==> src/rtl/mem_access_seq_pkg.sv <==
// Shared definitions for the multicycle memory-access sequencer:
// op and state encodings plus small decode helpers.
package mem_access_seq_pkg;

    localparam int DEF_TIMEOUT_CYC = 15;

    typedef enum logic [2:0] {
        OP_LW = 3'd0,
        OP_LH = 3'd1,
        OP_LB = 3'd2,
        OP_SW = 3'd3,
        OP_SH = 3'd4,
        OP_SB = 3'd5
    } op_e;

    typedef enum logic [2:0] {
        S_IDLE  = 3'd0,
        S_RD    = 3'd1,
        S_MERGE = 3'd2,
        S_WR    = 3'd3,
        S_RESP  = 3'd4
    } state_e;

    function automatic logic op_is_legal(input logic [2:0] op);
        return op <= OP_SB;
    endfunction

    function automatic logic op_is_load(input logic [2:0] op);
        return (op == OP_LW) || (op == OP_LH) || (op == OP_LB);
    endfunction

    // Memory is word addressed, so the byte offset is simply discarded.
    function automatic logic [31:0] align_word(input logic [31:0] addr);
        return addr & 32'hFFFF_FFFC;
    endfunction

endpackage

==> src/rtl/mem_access_seq_if.sv <==
// Bus bundles around the sequencer: the datapath request/response
// handshake and the shared data-memory strobe interface.
interface mem_access_seq_if;

    logic        req_valid;
    logic        req_ready;
    logic [2:0]  req_op;
    logic [31:0] req_addr;
    logic [31:0] req_wdata;
    logic        resp_valid;
    logic [31:0] resp_rdata;
    logic        resp_err;

    modport master (
        output req_valid, req_op, req_addr, req_wdata,
        input  req_ready, resp_valid, resp_rdata, resp_err
    );

    modport slave (
        input  req_valid, req_op, req_addr, req_wdata,
        output req_ready, resp_valid, resp_rdata, resp_err
    );

endinterface

interface mem_access_seq_mem_if;

    logic [31:0] mem_addr;
    logic        mem_rd;
    logic        mem_wr;
    logic [31:0] mem_wdata;
    logic [31:0] mem_rdata;
    logic        mem_ack;

    modport master (
        output mem_addr, mem_rd, mem_wr, mem_wdata,
        input  mem_rdata, mem_ack
    );

    modport slave (
        input  mem_addr, mem_rd, mem_wr, mem_wdata,
        output mem_rdata, mem_ack
    );

endinterface

==> src/rtl/mem_access_seq_store_merge.sv <==
// Combinational word shaper: merges store data into a read word for SH/SB
// and extracts zero-extended load results for LW/LH/LB.
module mem_access_seq_store_merge
    import mem_access_seq_pkg::*;
(
    input  logic [2:0]  op,
    input  logic [31:0] rd_word,
    input  logic [31:0] wdata,
    output logic [31:0] result
);

    always_comb begin
        result = '0;
        case (op)
            OP_LW:   result = rd_word;
            OP_LH:   result = {16'b0, rd_word[15:0]};
            OP_LB:   result = {24'b0, rd_word[7:0]};
            OP_SW:   result = wdata;
            OP_SH:   result = {rd_word[31:16], wdata[15:0]};
            OP_SB:   result = {rd_word[31:8], wdata[7:0]};
            default: result = '0;
        endcase
    end

endmodule

==> src/rtl/mem_access_seq.sv <==
// Multicycle memory-access sequencer for LW/LH/LB/SW/SH/SB; partial stores
// are done as read-modify-write on the shared word-wide data memory.
module mem_access_seq
    import mem_access_seq_pkg::*;
#(
    parameter int TIMEOUT_CYC = DEF_TIMEOUT_CYC
) (
    input  logic                 clk,
    input  logic                 reset,
    mem_access_seq_if.slave      req,
    mem_access_seq_mem_if.master mem
);

    localparam int CNT_W = (TIMEOUT_CYC > 2) ? $clog2(TIMEOUT_CYC) : 1;
    localparam logic [CNT_W-1:0] CNT_LAST = CNT_W'(TIMEOUT_CYC - 1);

    state_e      state_q, state_d;
    logic [2:0]  op_q;
    logic [31:0] addr_q;
    logic [31:0] wdata_q;
    logic [31:0] word_q;
    logic [31:0] wr_data_q;
    logic        err_q;
    logic [CNT_W-1:0] cnt_q;

    logic [31:0] shaped;
    logic        expired;

    // One shaper serves both the SH/SB merge and the load extraction,
    // since those never happen in the same state.
    mem_access_seq_store_merge u_merge (
        .op      (op_q),
        .rd_word (word_q),
        .wdata   (wdata_q),
        .result  (shaped)
    );

    assign expired = !mem.mem_ack && (cnt_q == CNT_LAST);

    always_comb begin
        state_d = state_q;
        case (state_q)
            S_IDLE: begin
                if (req.req_valid) begin
                    if (!op_is_legal(req.req_op))
                        state_d = S_RESP;
                    else if (req.req_op == OP_SW)
                        state_d = S_WR;
                    else
                        state_d = S_RD;
                end
            end
            S_RD: begin
                if (mem.mem_ack)
                    state_d = op_is_load(op_q) ? S_RESP : S_MERGE;
                else if (expired)
                    state_d = S_RESP;
            end
            S_MERGE: state_d = S_WR;
            S_WR: begin
                if (mem.mem_ack || expired)
                    state_d = S_RESP;
            end
            S_RESP:  state_d = S_IDLE;
            default: state_d = S_IDLE;
        endcase
    end

    // Strobes and responses decode straight from the state so a reset or
    // completion takes them down on the very next cycle.
    always_comb begin
        req.req_ready  = (state_q == S_IDLE);
        mem.mem_rd     = (state_q == S_RD);
        mem.mem_wr     = (state_q == S_WR);
        mem.mem_addr   = '0;
        mem.mem_wdata  = '0;
        req.resp_valid = (state_q == S_RESP);
        req.resp_err   = (state_q == S_RESP) && err_q;
        req.resp_rdata = '0;
        if ((state_q == S_RD) || (state_q == S_WR))
            mem.mem_addr = addr_q;
        if (state_q == S_WR)
            mem.mem_wdata = wr_data_q;
        if ((state_q == S_RESP) && op_is_load(op_q) && !err_q)
            req.resp_rdata = shaped;
    end

    always_ff @(posedge clk) begin
        if (reset) begin
            state_q   <= S_IDLE;
            op_q      <= OP_LW;
            addr_q    <= '0;
            wdata_q   <= '0;
            word_q    <= '0;
            wr_data_q <= '0;
            err_q     <= 1'b0;
            cnt_q     <= '0;
        end else begin
            state_q <= state_d;
            case (state_q)
                S_IDLE: begin
                    if (req.req_valid) begin
                        op_q      <= req.req_op;
                        addr_q    <= align_word(req.req_addr);
                        wdata_q   <= req.req_wdata;
                        wr_data_q <= req.req_wdata;
                        err_q     <= !op_is_legal(req.req_op);
                        cnt_q     <= '0;
                    end
                end
                S_RD: begin
                    if (mem.mem_ack) begin
                        word_q <= mem.mem_rdata;
                        cnt_q  <= '0;
                    end else if (expired) begin
                        err_q <= 1'b1;
                    end else begin
                        cnt_q <= cnt_q + CNT_W'(1);
                    end
                end
                S_MERGE: begin
                    wr_data_q <= shaped;
                    cnt_q     <= '0;
                end
                S_WR: begin
                    if (mem.mem_ack)
                        cnt_q <= '0;
                    else if (expired)
                        err_q <= 1'b1;
                    else
                        cnt_q <= cnt_q + CNT_W'(1);
                end
                default: ;
            endcase
        end
    end

endmodule

==> src/flat_wrapper.sv <==
// flat-port wrapper written by rule: the top's interface ports become plain ports
module mem_access_seq_flat import mem_access_seq_pkg::*;
#(
    parameter int TIMEOUT_CYC = DEF_TIMEOUT_CYC
)
  (clk, reset, req_req_valid, req_req_op, req_req_addr, req_req_wdata, req_req_ready, req_resp_valid, req_resp_rdata, req_resp_err, mem_mem_addr, mem_mem_rd, mem_mem_wr, mem_mem_wdata, mem_mem_rdata, mem_mem_ack);
  mem_access_seq_if req_i ();
  mem_access_seq_mem_if mem_i ();
  input  logic clk;
  input  logic reset;
  input wire logic [$bits(req_i.req_valid)-1:0] req_req_valid;
  input wire logic [$bits(req_i.req_op)-1:0] req_req_op;
  input wire logic [$bits(req_i.req_addr)-1:0] req_req_addr;
  input wire logic [$bits(req_i.req_wdata)-1:0] req_req_wdata;
  output wire logic [$bits(req_i.req_ready)-1:0] req_req_ready;
  output wire logic [$bits(req_i.resp_valid)-1:0] req_resp_valid;
  output wire logic [$bits(req_i.resp_rdata)-1:0] req_resp_rdata;
  output wire logic [$bits(req_i.resp_err)-1:0] req_resp_err;
  output wire logic [$bits(mem_i.mem_addr)-1:0] mem_mem_addr;
  output wire logic [$bits(mem_i.mem_rd)-1:0] mem_mem_rd;
  output wire logic [$bits(mem_i.mem_wr)-1:0] mem_mem_wr;
  output wire logic [$bits(mem_i.mem_wdata)-1:0] mem_mem_wdata;
  input wire logic [$bits(mem_i.mem_rdata)-1:0] mem_mem_rdata;
  input wire logic [$bits(mem_i.mem_ack)-1:0] mem_mem_ack;
  assign req_i.req_valid = req_req_valid;
  assign req_i.req_op = req_req_op;
  assign req_i.req_addr = req_req_addr;
  assign req_i.req_wdata = req_req_wdata;
  assign req_req_ready = req_i.req_ready;
  assign req_resp_valid = req_i.resp_valid;
  assign req_resp_rdata = req_i.resp_rdata;
  assign req_resp_err = req_i.resp_err;
  assign mem_mem_addr = mem_i.mem_addr;
  assign mem_mem_rd = mem_i.mem_rd;
  assign mem_mem_wr = mem_i.mem_wr;
  assign mem_mem_wdata = mem_i.mem_wdata;
  assign mem_i.mem_rdata = mem_mem_rdata;
  assign mem_i.mem_ack = mem_mem_ack;
  mem_access_seq #(.TIMEOUT_CYC(TIMEOUT_CYC)) u_core (.clk(clk), .reset(reset), .req(req_i), .mem(mem_i));
endmodule
==> config.mk <==
export PLATFORM = asap7
export DESIGN_NAME = mem_access_seq_flat
export DESIGN_NICKNAME = d
export VERILOG_FILES = /design/src/rtl/mem_access_seq_pkg.sv /design/src/rtl/mem_access_seq_if.sv /design/src/rtl/mem_access_seq_store_merge.sv /design/src/rtl/mem_access_seq.sv /design/src/flat_wrapper.sv
export SDC_FILE = /design/constraint.sdc
export NUM_CORES = 1
export LEC_CHECK = 0
export BUFFER_PORTS_ARGS = -buffer_cell BUFx2_ASAP7_75t_R
export CORE_UTILIZATION = 50
export CORNER = TC
export DETAILED_ROUTE_END_ITERATION = 12
export GPL_TIMING_DRIVEN = 0
export PLACE_DENSITY = 0.76
export SLEW_MARGIN = 0
export SYNTH_ARGS = -nofsm -noshare
export SYNTH_HDL_FRONTEND = slang
export SYNTH_SLANG_ARGS = --single-unit
export TNS_END_PERCENT = 20
==> constraint.sdc <==
# times in ps, capacitances in fF
create_clock -name clk -period 340 [get_ports clk]
set_input_delay 34 -clock clk [delete_from_list [all_inputs] [get_ports clk]]
set_output_delay 34 -clock clk [all_outputs]
set_load 0.5 [all_outputs]
==> results of run 1 <==
[repair_timing]
action | CTS | global route
endpoints found under the setup margin | 92 | 73
hold endpoints to repair | 129 | 2
hold buffers | 157 | 2
resized for setup | 46 | 6
setup buffers | 7 | 2
pin swaps | 2 | 0
[worst paths after layout]
path,end,slack [ps]
max,req_resp_rdata[6],-15
min,u_core.state_q[2]$_SDFFE_PP0P_,4
min reg2reg,u_core.wdata_q[22]$_SDFFE_PP0P_,69
max reg2reg,u_core.addr_q[30]$_SDFFE_PP0P_,69
[kinds of logic (layout without fill, tap and decap cells)]
group | after synthesis | after routing | synth area share
DFF | 137 | 137 | 0.386
other | 1 | 2 | 0.000423
and+or+nand+nor | 293 | 293 | 0.255
AOI/OAI and AO/OA | 247 | 247 | 0.290
buffers and inverters | 98 | 496 | 0.0690
[registers in the layout, indices dropped and copies added (netlist names)]
name              cells
u_core.err_q          1
u_core.cnt_q          4
u_core.word_q        32
u_core.wdata_q       32
u_core.wr_data_q     32
u_core.op_q           3
u_core.addr_q        30
u_core.state_q        3
[worst max-delay path: stages, from the launching register on]
cell      delay, ps
DFFHQNx1         54
BUFx6f           24
OR2x6            27
BUFx4f           24
OR3x1            31
OA211x2          42
NOR2x1           14
BUFx2            19
[through the flow]
stage | hold slack, ps | instances | utilization
after CTS | 0.301 | 1275 | 0.696
after global placement | 67.7 | 1079 | 0.602
after detailed placement | 68.5 | 1079 | 0.602
after global routing | 0.723 | 1279 | 0.699
after floorplan | 53.4 | 777 | -
final | 4.23 | 1279 | 0.699
[layout make-up]
| class | count | area share |
|---|---|---|
| Buffer | 74 | 0.0476 |
| Clock buffer | 23 | 0.0361 |
| Clock inverter | 9 | 0.00613 |
| Inverter | 24 | 0.00821 |
| Multi-Input combinational cell | 540 | 0.402 |
| Sequential cell | 137 | 0.285 |
| Tap cell | 104 | 0.0216 |
| Tie cell | 2 | 0.000623 |
| Timing Repair Buffer | 366 | 0.193 |
[per-layer routing]
| layer | up-vias | track usage | share of wire | wire, µm |
|---|---|---|---|---|
| M1 | 3490 | - | - | - |
| M2 | 4722 | 0.274 | 0.36 | 996 |
| M3 | 688 | 0.245 | 0.47 | 1290 |
| M4 | 125 | 0.0524 | 0.14 | 375 |
| M5 | 0 | 0.0355 | 0.039 | 107 |
| M6 | 0 | 0 | 0 | 0 |
| M7 | - | 0 | 0 | 0 |
[power groups by stage]
| stage | logic (mW) | clock network [mW] | registers [mW] |
|---|---|---|---|
| after global placement | 0.550 | 0 | 0.693 |
| final | 0.616 | 0.539 | 0.677 |
| after floorplan | 0.451 | 0 | 0.684 |
| after global routing | 0.641 | 0.553 | 0.681 |
| after detailed placement | 0.552 | 0 | 0.693 |
| after CTS | 0.605 | 0.540 | 0.676 |
[layout by cell type, fill, tap and decap left out, drive strengths merged]
cell type  count
BUF          463
DFFHQN       137
NOR2         114
NAND2        103
OA211         77
OA21          61
AOI21         33
INV           33
OR3           22
AO21          21
OR4           17
AO211         16
AND4          12
AND2          10
OAI21         10
AO221          9
AO22           8
OAI22          8
AND3           7
OR2            4
AND5           3
AO32           2
TIELO          2
OR5            1
OA221          1
AOI211         1
[cells in the mapped netlist]
| cell | instances | area (µm²) |
|---|---|---|
| INVx2 | 2 | 0.117 |
| OA211x2 | 77 | 8.98 |
| NAND2x1 | 102 | 8.92 |
| AOI211x1 | 1 | 0.175 |
| BUFx6f | 2 | 0.292 |
| AND5x1 | 3 | 0.350 |
| AO211x2 | 16 | 3.73 |
| BUFx3 | 9 | 0.787 |
| OR4x1 | 17 | 1.74 |
| AO22x1 | 8 | 1.05 |
| OR2x2 | 3 | 0.262 |
| AO221x1 | 9 | 1.31 |
| OR5x1 | 1 | 0.117 |
| NOR2x1 | 114 | 9.97 |
| BUFx12f | 2 | 0.525 |
| AND3x1 | 7 | 0.612 |
| AOI21x1 | 33 | 3.85 |
| OA221x2 | 1 | 0.233 |
| AO32x1 | 2 | 0.233 |
| OAI22x1 | 8 | 1.17 |
| OR3x1 | 22 | 1.92 |
| INVx1 | 22 | 0.962 |
| OAI21x1 | 10 | 1.17 |
| OA21x2 | 61 | 6.23 |
| OR2x6 | 1 | 0.175 |
| DFFHQNx1 | 137 | 39.9 |
| NAND2x2 | 1 | 0.146 |
| AND2x2 | 10 | 0.875 |
| AND4x1 | 12 | 1.22 |
| TIELOx1 | 1 | 0.0437 |
| BUFx2 | 61 | 4.45 |
| AO21x1 | 21 | 1.84 |
==> impl_metrics.json, run 1 <==
{
  "run_status": "finished, violations left",
  "violations": "setup timing",
  "worstMarginPinSlew_ps": 75.4,
  "ys_seq_area_frac": 0.386,
  "min_delay_path_depth": 4,
  "synth.avg_cell_area_um2": 0.133,
  "insertion_delay_ps": 84,
  "worst_max_slew_margin_expressed_relative_to_the_limit": 0.764,
  "post_route_cells_drive_above_1_share": 0.554,
  "cts_tree": "built",
  "global_route_wire_length_before_repair_um": 4240,
  "seq_power_share": 0.370,
  "syn2layout_area_growth_pct": 35.7,
  "boundaryPins": 204,
  "first_global_vias": 8549,
  "postSynthCellCount": 776,
  "route.antenna.remaining_nets": 0,
  "dr.first_iter.drc_count": 108,
  "grt-ovfl-total": 0,
  "power.density_nw_per_um2": 13100,
  "setup.worst_path.class": "reg -> out",
  "period_share": 1.04,
  "num_vias": 9025,
  "min_path_type": "in -> reg",
  "grt_setup_unrepaired": "yes",
  "syn_area_um2": 103,
  "routabilityCongestion": 0.575,
  "slew_violations": 0,
  "core-area_um2": 201,
  "p_sw_mw": 0.601,
  "tritoncts_num_sinks": 137,
  "setup_viol_count_final": 30,
  "critical_path_peak_fanout": 10,
  "routedWlPerCell_um": 2.16,
  "die_w_um": 16.4,
  "num-fill-cells": 1034,
  "worstSetupStartpoint": "u_core.op_q[0]$_SDFFE_PP0P_",
  "place_area_um2": 121,
  "crit_required_ps": 306,
  "post-layout-total-power_mw": 1.83,
  "cellLeakagePower_nw": 132,
  "crit_path_start_kind": "flip-flop",
  "worst_clock_skew_ps": 5.06,
  "first_pass_iters": 4,
  "ir_worst_vdd_v": 0.00513,
  "worst_hold_startpoint": "mem_mem_ack",
  "power_frac_clock": 0.294,
  "cts_max_level": 4,
  "drc_errors": 0,
  "register_to_register_path_depth": 7,
  "place.port_buffers": 198,
  "pwr-share-comb": 0.336,
  "fmax_mhz": 2820,
  "grt_max_degree": 17,
  "worst_ep_arrival_time_ps": 321,
  "final.setup.worst_slack_ps": -15.2,
  "seqCellArea_um2": 40.0,
  "fp.dieH_um": 16.4,
  "layout.cell_area.non_filler_um2": 140,
  "ys_ff_latch": 137,
  "multiInputGateArea_um2": 56.5,
  "cp-end-kind": "output port",
  "dp_hpwl_um": 1980,
  "floorplan.initialDensity": 0.515,
  "num_rows": 52,
  "timing.setup.tns_ps": -296,
  "max_cap_viol_count": 0,
  "yosysWarnings": 1,
  "cts_max_path_buffers": 2,
  "via_per_instance_ratio": 7.06,
  "antenna_diode_count": 0,
  "final_hold_viol_count": 0,
  "path_clk_slew_ps": 15,
  "tritoncts.num_buffers": 17,
  "floorplan.die_area_um2": 268,
  "grt_usage": 0.124,
  "root_driver": "BUFx4",
  "routed_wl_um": 2770,
  "ys_types": 32,
  "final_period_minus_worst_setup_slack_ps": 355,
  "critical_path.reg2reg.startpoint": "u_core.state_q[0]$_SDFFE_PP0P_",
  "power.internal_mw": 1.23,
  "power_switching_share": 0.328,
  "dpl_worst_slack_ps": 34.2,
  "finalNetCount": 1265
}
No activity file was read; power rests on OpenSTA's default activity.
==> inputs of run 2 (changes only) <==
--- a/config.mk
+++ b/config.mk
@@ -5,6 +5,7 @@
 export SDC_FILE = /design/constraint.sdc
 export NUM_CORES = 1
 export LEC_CHECK = 0
+export ABC_AREA = 1
 export BUFFER_PORTS_ARGS = -buffer_cell BUFx2_ASAP7_75t_R
 export CORE_UTILIZATION = 50
 export CORNER = TC
==> run 2 against run 1 <==
The flow still finishes with violations (setup timing). Sequential power is 21% higher. Clock skew increased by 0.61 ps. Synthesized cell count rose by 8.5%. Non-clock buffer count rose by 6. Critical path type unchanged. Largest cell class unchanged.
==> impl_metrics.json, run 2 <==
{
  "routabilityCongestion": 0.577,
  "syn_area_um2": 107,
  "worst_ep_arrival_time_ps": 315,
  "min_path_type": "in -> reg",
  "cts_max_path_buffers": 2,
  "crit_path_top_delay_cell": "DFFHQNx1",
  "fp.dieH_um": 16.6,
  "tritoncts.num_buffers": 17,
  "setup.worst_path.class": "reg -> out",
  "root_driver": "BUFx4",
  "num_rows": 53,
  "grt-ovfl-total": 0,
  "first_global_vias": 8543,
  "postSynthCellCount": 842,
  "dp_hpwl_um": 1930,
  "most-common-layout-cells": "BUFx2, NOR2x1, AOI21x1, DFFHQNx1, OA21x2",
  "multiInputGateArea_um2": 60.0,
  "fmax_mhz": 2870,
  "via_per_instance_ratio": 6.56,
  "grt_usage": 0.119,
  "dominant_cell_by_count_in_the_synthesized_netlist": "NOR2x1",
  "route.antenna.remaining_nets": 0,
  "final_period_minus_worst_setup_slack_ps": 349,
  "ir_worst_vdd_v": 0.00599,
  "yosysWarnings": 1,
  "drc_errors": 0,
  "finalNetCount": 1347,
  "place.port_buffers": 197,
  "routed_wl_um": 2720,
  "synth_async_sr_flop_share": 0,
  "max_cap_viol_count": 0,
  "layoutNonFillerInstCount": 1363,
  "core-area_um2": 209,
  "period_share": 1.03,
  "tritoncts_num_sinks": 137,
  "insertion_delay_ps": 85,
  "cellLeakagePower_nw": 135,
  "ys_ff_latch": 137,
  "worst_clock_skew_ps": 5.67,
  "path_delay_family": "buffers and inverters",
  "crit_path_start_kind": "flip-flop",
  "biggest_cell_delay_along_the_critical_path_ps": 53,
  "violations": "setup timing",
  "place.detailed.instances": 1146,
  "floorplan.initialDensity": 0.514,
  "grt_max_degree": 17,
  "grt_setup_unrepaired": "yes",
  "worstMarginPinSlew_ps": 104,
  "first_pass_iters": 4,
  "setup_viol_count_final": 32,
  "dr.first_iter.drc_count": 140,
  "cp_cell_sequence": "BUFx6f > NOR2x2 > NOR2x2 > NAND3x1 > INVx2 > BUFx6f > AND2x2 > BUFx2",
  "path_clk_slew_ps": 18,
  "worst_max_slew_margin_expressed_relative_to_the_limit": 0.674,
  "final.setup.worst_slack_ps": -8.76,
  "ys_seq_area_frac": 0.373,
  "synth_area_leader_cell": "DFFHQNx1",
  "cts_tree": "built",
  "power.density_nw_per_um2": 16000,
  "die_w_um": 16.6,
  "netlist.area_leader.share": 0.373,
  "synth_commonest_cells": "NOR2x1, AOI21x1, DFFHQNx1",
  "routedWlPerCell_um": 2.00,
  "global_route_wire_length_before_repair_um": 4220,
  "post_route_cells_drive_above_1_share": 0.480,
  "yosys-top-cells-area": "DFFHQNx1, AOI21x1, NOR2x1",
  "ys.flop_type": "DFFHQNx1",
  "cts_max_level": 4,
  "cp-end-kind": "output port",
  "num-fill-cells": 1054,
  "floorplan.die_area_um2": 277,
  "boundaryPins": 204,
  "crit_buf_inv": 4,
  "final_hold_viol_count": 0,
  "critical_path_peak_fanout": 10,
  "crit_required_ps": 306,
  "slew_violations": 0,
  "reg2reg_slack_ps": 44,
  "biggestRegsByFlops": "u_core.wdata_q (32), u_core.word_q (32), u_core.wr_data_q (32)",
  "antenna_diode_count": 0,
  "run_status": "finished, violations left",
  "syn2layout_area_growth_pct": 36.3,
  "seqCellArea_um2": 40.0,
  "num_vias": 8938,
  "dpl_worst_slack_ps": 22.8,
  "leading_cell_type_in_the_layout_fill_and_taps_excluded": "BUFx2",
  "ys_types": 20,
  "synth.avg_cell_area_um2": 0.127
}
## run 2: area by class of cell
cell class              instances  area share
clock buffers                  19      0.0291
tie cells                       2    0.000599
well taps                     106      0.0212
inverters                      55      0.0174
clock inverters                13      0.0146
repair buffers                382       0.195
flip-flops and latches        137       0.274
plain buffers                  64      0.0378
multi-input cells             585       0.411
## run 2: cells by family after synthesis
group           Yosys count  synth area share
simple gates            294             0.255
buf+inv                 119            0.0691
other cells               1          0.000408
flops                   137             0.373
compound gates          291             0.303
## run 2: stage by stage
stage	utilization	area (µm²)	power, mW	hold WS (ps)	TNS (ps)
after floorplan	-	107	1.58	38.6	0
after global placement	0.598	125	1.73	52.8	0
after detailed placement	0.598	125	1.74	53.3	0
after CTS	0.698	146	2.32	2.05	-216
after global routing	0.700	146	2.40	0.713	-561
final	0.700	146	2.33	3.17	-194
## run 2: power by group
group / internal, mW / switching, mW / total (mW)
sequential: 0.714 / 0.104 / 0.818
combinational: 0.381 / 0.604 / 0.985
clock: 0.291 / 0.237 / 0.529
## run 2: worst register-to-register path, delay by kind of cell, from the launching register on
family	cells	stage delay [ps]
buf+inv	2	60
simple gates	4	120
flops	1	78
compound gates	1	23
## run 2: path summary, 6_finish.rpt
path,start,end,cells after the start
max,u_core.op_q[1]$_SDFFE_PP0P_,req_resp_rdata[20],8
min,mem_mem_rdata[22],u_core.word_q[22]$_SDFFE_PP0P_,5
max reg2reg,u_core.state_q[2]$_SDFFE_PP0P_,u_core.wdata_q[8]$_SDFFE_PP0P_,7
min reg2reg,u_core.word_q[27]$_SDFFE_PP0P_,u_core.word_q[27]$_SDFFE_PP0P_,1
## run 2: metal layers
layer / track usage / wire length (µm)
M7: 0 / 0
M6: 0 / 0
M5: 0.0312 / 100
M4: 0.0483 / 315
M3: 0.240 / 1320
M2: 0.259 / 988
## run 2: what timing repair did
item | in CTS | in global routing
resized for setup | 41 | 16
cloned | 0 | 0
setup buffers | 9 | 2
endpoints found under the setup margin | 66 | 59
hold buffers | 174 | 0
pin swaps | 4 | 2
endpoints found under the hold margin | 130 | 0
==> inputs of run 3 (changes only) <==
--- a/config.mk
+++ b/config.mk
@@ -15,5 +15,7 @@
 export SLEW_MARGIN = 0
 export SYNTH_ARGS = -nofsm -noshare
 export SYNTH_HDL_FRONTEND = slang
+export SYNTH_HIERARCHICAL = 1
+export SYNTH_MINIMUM_KEEP_SIZE = 0
 export SYNTH_SLANG_ARGS = --single-unit
 export TNS_END_PERCENT = 20
==> run 3 against run 2 <==
The run still ends with setup timing unresolved. Total power up 5.0%. Clock power shrank 9.5%. Register-to-register slack worse by 7 ps. Combinational power grew 12%. Critical path type unchanged. Largest power group unchanged. Highest routed layer unchanged.
==> impl_metrics.json, run 3 <==
{
  "place.port_buffers": 198,
  "num-fill-cells": 1139,
  "worstMarginPinSlew_ps": 95.7,
  "global_route_wire_length_before_repair_um": 4310,
  "ys.flop_type": "DFFHQNx1",
  "pwr-share-comb": 0.450,
  "num_rows": 54,
  "tritoncts_num_sinks": 137,
  "crit_path_start_kind": "flip-flop",
  "path_clk_slew_ps": 16,
  "finalHoldWorstSlack_ps": 3.57,
  "grt_max_degree": 17,
  "ys_ff_latch": 137,
  "setup.worst_path.class": "reg -> out",
  "reg2reg_to": "u_core/addr_q[20]$_SDFFE_PP0P_",
  "seq_power_share": 0.354,
  "cp-end-kind": "output port",
  "power.internal_mw": 1.48,
  "most-common-layout-cells": "BUFx2, INVx1, AOI21x1, DFFHQNx1, NOR2x1",
  "power.density_nw_per_um2": 16300,
  "crit_required_ps": 306,
  "post_route_cells_drive_above_1_share": 0.420,
  "place_area_um2": 129,
  "antenna_diode_count": 0,
  "floorplan.initialDensity": 0.514,
  "critical_path_peak_fanout": 6,
  "cts_max_level": 4,
  "core-area_um2": 217,
  "syn2layout_area_growth_pct": 35.1,
  "p_sw_mw": 0.972,
  "boundaryPins": 204,
  "routed_wl_um": 2750,
  "fp.dieH_um": 16.9,
  "first_global_vias": 8969,
  "biggestRegsByFlops": "u_core/wdata_q (32), u_core/word_q (32), u_core/wr_data_q (32)",
  "run_status": "finished, violations left",
  "synth_commonest_cells": "INVx1, AOI21x1, DFFHQNx1",
  "tritoncts.num_buffers": 17,
  "cp_cell_sequence": "INVx2 > BUFx6f > INVx5 > AOI21x1 > BUFx6f > NAND2x2 > OAI21x1 > INVx1 > NOR2x1 > BUFx3",
  "postSynthCellCount": 954,
  "worst_clock_skew_ps": 5.37,
  "final_period_minus_worst_setup_slack_ps": 354,
  "min_path_type": "in -> reg",
  "worst_hold_startpoint": "req_req_wdata[2]",
  "leading_cell_type_in_the_layout_fill_and_taps_excluded": "BUFx2",
  "cts_tree": "built",
  "power_switching_share": 0.397,
  "insertion_delay_ps": 84,
  "layout.cell_area.non_filler_um2": 150,
  "crit_top_cell": "BUFx6f",
  "root_driver": "BUFx4",
  "register_to_register_path_depth": 7,
  "worst_max_slew_margin_expressed_relative_to_the_limit": 0.701,
  "num_vias": 9222,
  "setup_viol_count_final": 32,
  "reg2reg_slack_ps": 37,
  "ys_types": 24,
  "drc_errors": 0,
  "crit_buf_inv": 6,
  "finalNetCount": 1467,
  "final.setup.worst_slack_ps": -14.0,
  "cellLeakagePower_nw": 137,
  "floorplan.die_area_um2": 286,
  "syn_area_um2": 111,
  "ys_seq_area_frac": 0.359,
  "max_cap_viol_count": 0,
  "biggest_cell_delay_along_the_critical_path_ps": 58,
  "dpl_worst_slack_ps": 18.9,
  "slew_violations": 0,
  "post-layout-total-power_mw": 2.45,
  "cts_max_path_buffers": 2,
  "dominant_cell_by_count_in_the_synthesized_netlist": "INVx1",
  "final_hold_viol_count": 0,
  "fmax_mhz": 2820,
  "dp_hpwl_um": 1960,
  "grt-ovfl-total": 0,
  "dr.first_iter.drc_count": 151,
  "synth.avg_cell_area_um2": 0.117,
  "power_frac_clock": 0.196,
  "yosysWarnings": 34,
  "grt_setup_unrepaired": "yes",
  "die_w_um": 16.9,
  "critical_path.reg2reg.startpoint": "u_core/state_q[1]$_SDFFE_PP0P_",
  "first_pass_iters": 3,
  "via_per_instance_ratio": 6.21,
  "grt_usage": 0.118,
  "critical_path_depth": 10,
  "routabilityCongestion": 0.561,
  "ir_worst_vdd_v": 0.00641,
  "synth_area_leader_cell": "DFFHQNx1",
  "timing.setup.tns_ps": -347,
  "path_delay_family": "buffers and inverters",
  "worst_ep_arrival_time_ps": 320,
  "min_delay_path_depth": 5,
  "crit_path_top_delay_cell": "DFFHQNx1",
  "period_share": 1.04,
  "violations": "setup timing",
  "route.antenna.remaining_nets": 0,
  "netlist.area_leader.share": 0.359,
  "synth_async_sr_flop_share": 0,
  "yosys-top-cells-area": "DFFHQNx1, AOI21x1, NOR2x1",
  "holdPathEnd": "u_core/wdata_q[2]$_SDFFE_PP0P_",
  "routedWlPerCell_um": 1.85
}
-- run 3: changes by cell type in the layout (fill, tap and decap cells not counted), moves of 4 or more --
cell | before | now
INVx6 | 5 | 0
NOR2x1 | 166 | 108
AOI21x1 | 148 | 142
AND3x1 | 21 | 1
INVx1 | 49 | 181
NAND3x1 | 16 | 4
NAND2x1 | 62 | 71
NAND2x2 | 5 | 14
AND2x2 | 18 | 1
OA21x2 | 89 | 66
BUFx6f | 9 | 13
OAI21x1 | 48 | 77
AO21x1 | 6 | 70
-- run 3: power groups by stage --
stage	Combinational (mW)	Clock, mW	Sequential (mW)
after floorplan	0.819	0	0.874
after global placement	0.969	0	0.883
after detailed placement	0.974	0	0.886
after CTS	1.09	0.480	0.867
after global routing	1.15	0.496	0.875
final	1.10	0.479	0.867
-- run 3: repair_timing --
item / 4_1_cts / 5_1_grt
pin swaps: 12 / 9
gates cloned: 4 / 0
hold buffers: 161 / 2
setup buffers: 20 / 5
endpoints found under the hold margin: 131 / 2
endpoints found under the setup margin: 65 / 40
resized for setup: 40 / 5
-- run 3: logic make-up after synthesis --
logic type | share of synthesized area
compound gates | 0.345
buf+inv | 0.125
flops | 0.359
other cells | 0.000393
simple gates | 0.171
-- run 3: worst min-delay path: stages --
cell and delay [ps]:
BUFx2 15, BUFx2 17, INVx1 8, AO21x1 19, AOI21x1 8
-- run 3: worst max-delay path by stage --
stage,startpoint,endpoint,slack (ps)
2_1_floorplan,u_core/state_q[1]$_SDFFE_PP0P_,req_resp_rdata[10],67
3_3_place_gp,u_core/state_q[0]$_SDFFE_PP0P_,mem_mem_wdata[21],18
3_5_place_dp,u_core/state_q[0]$_SDFFE_PP0P_,mem_mem_wdata[16],19
4_1_cts,u_core/op_q[2]$_SDFFE_PP0P_,req_resp_rdata[25],-14
5_1_grt,u_core/op_q[2]$_SDFFE_PP0P_,req_resp_rdata[31],-30
6_report,u_core/op_q[2]$_SDFFE_PP0P_,req_resp_rdata[30],-14
-- run 3: stage by stage --
| step | utilization | cells |
|---|---|---|
| global route | 0.695 | 1485 |
| CTS | 0.691 | 1478 |
| finish | 0.695 | 1485 |
| global placement | 0.596 | 1261 |
| detailed placement | 0.596 | 1261 |
| floorplan | - | 955 |
-- run 3: cell type report --
| class | instances | area (µm²) | share of cell area |
|---|---|---|---|
| buffer | 66 | 6.31 | 0.0420 |
| clock buffer | 24 | 4.46 | 0.0297 |
| clock inverter | 8 | 0.700 | 0.00465 |
| inverter | 188 | 8.40 | 0.0558 |
| multi-input combinational | 563 | 58.1 | 0.386 |
| sequential | 137 | 40.0 | 0.266 |
| tap | 108 | 3.15 | 0.0209 |
| tie | 2 | 0.0875 | 0.000582 |
| timing repair buffer | 389 | 29.2 | 0.194 |
-- run 3: metal layers --
layer / GRT usage / routed length [µm] / up-vias
M1: - / - / 3804
M2: 0.264 / 1040 / 4738
M3: 0.243 / 1350 / 540
M4: 0.0335 / 245 / 140
M5: 0.0334 / 120 / 0
M6: 0 / 0 / 0
M7: 0 / 0 / -
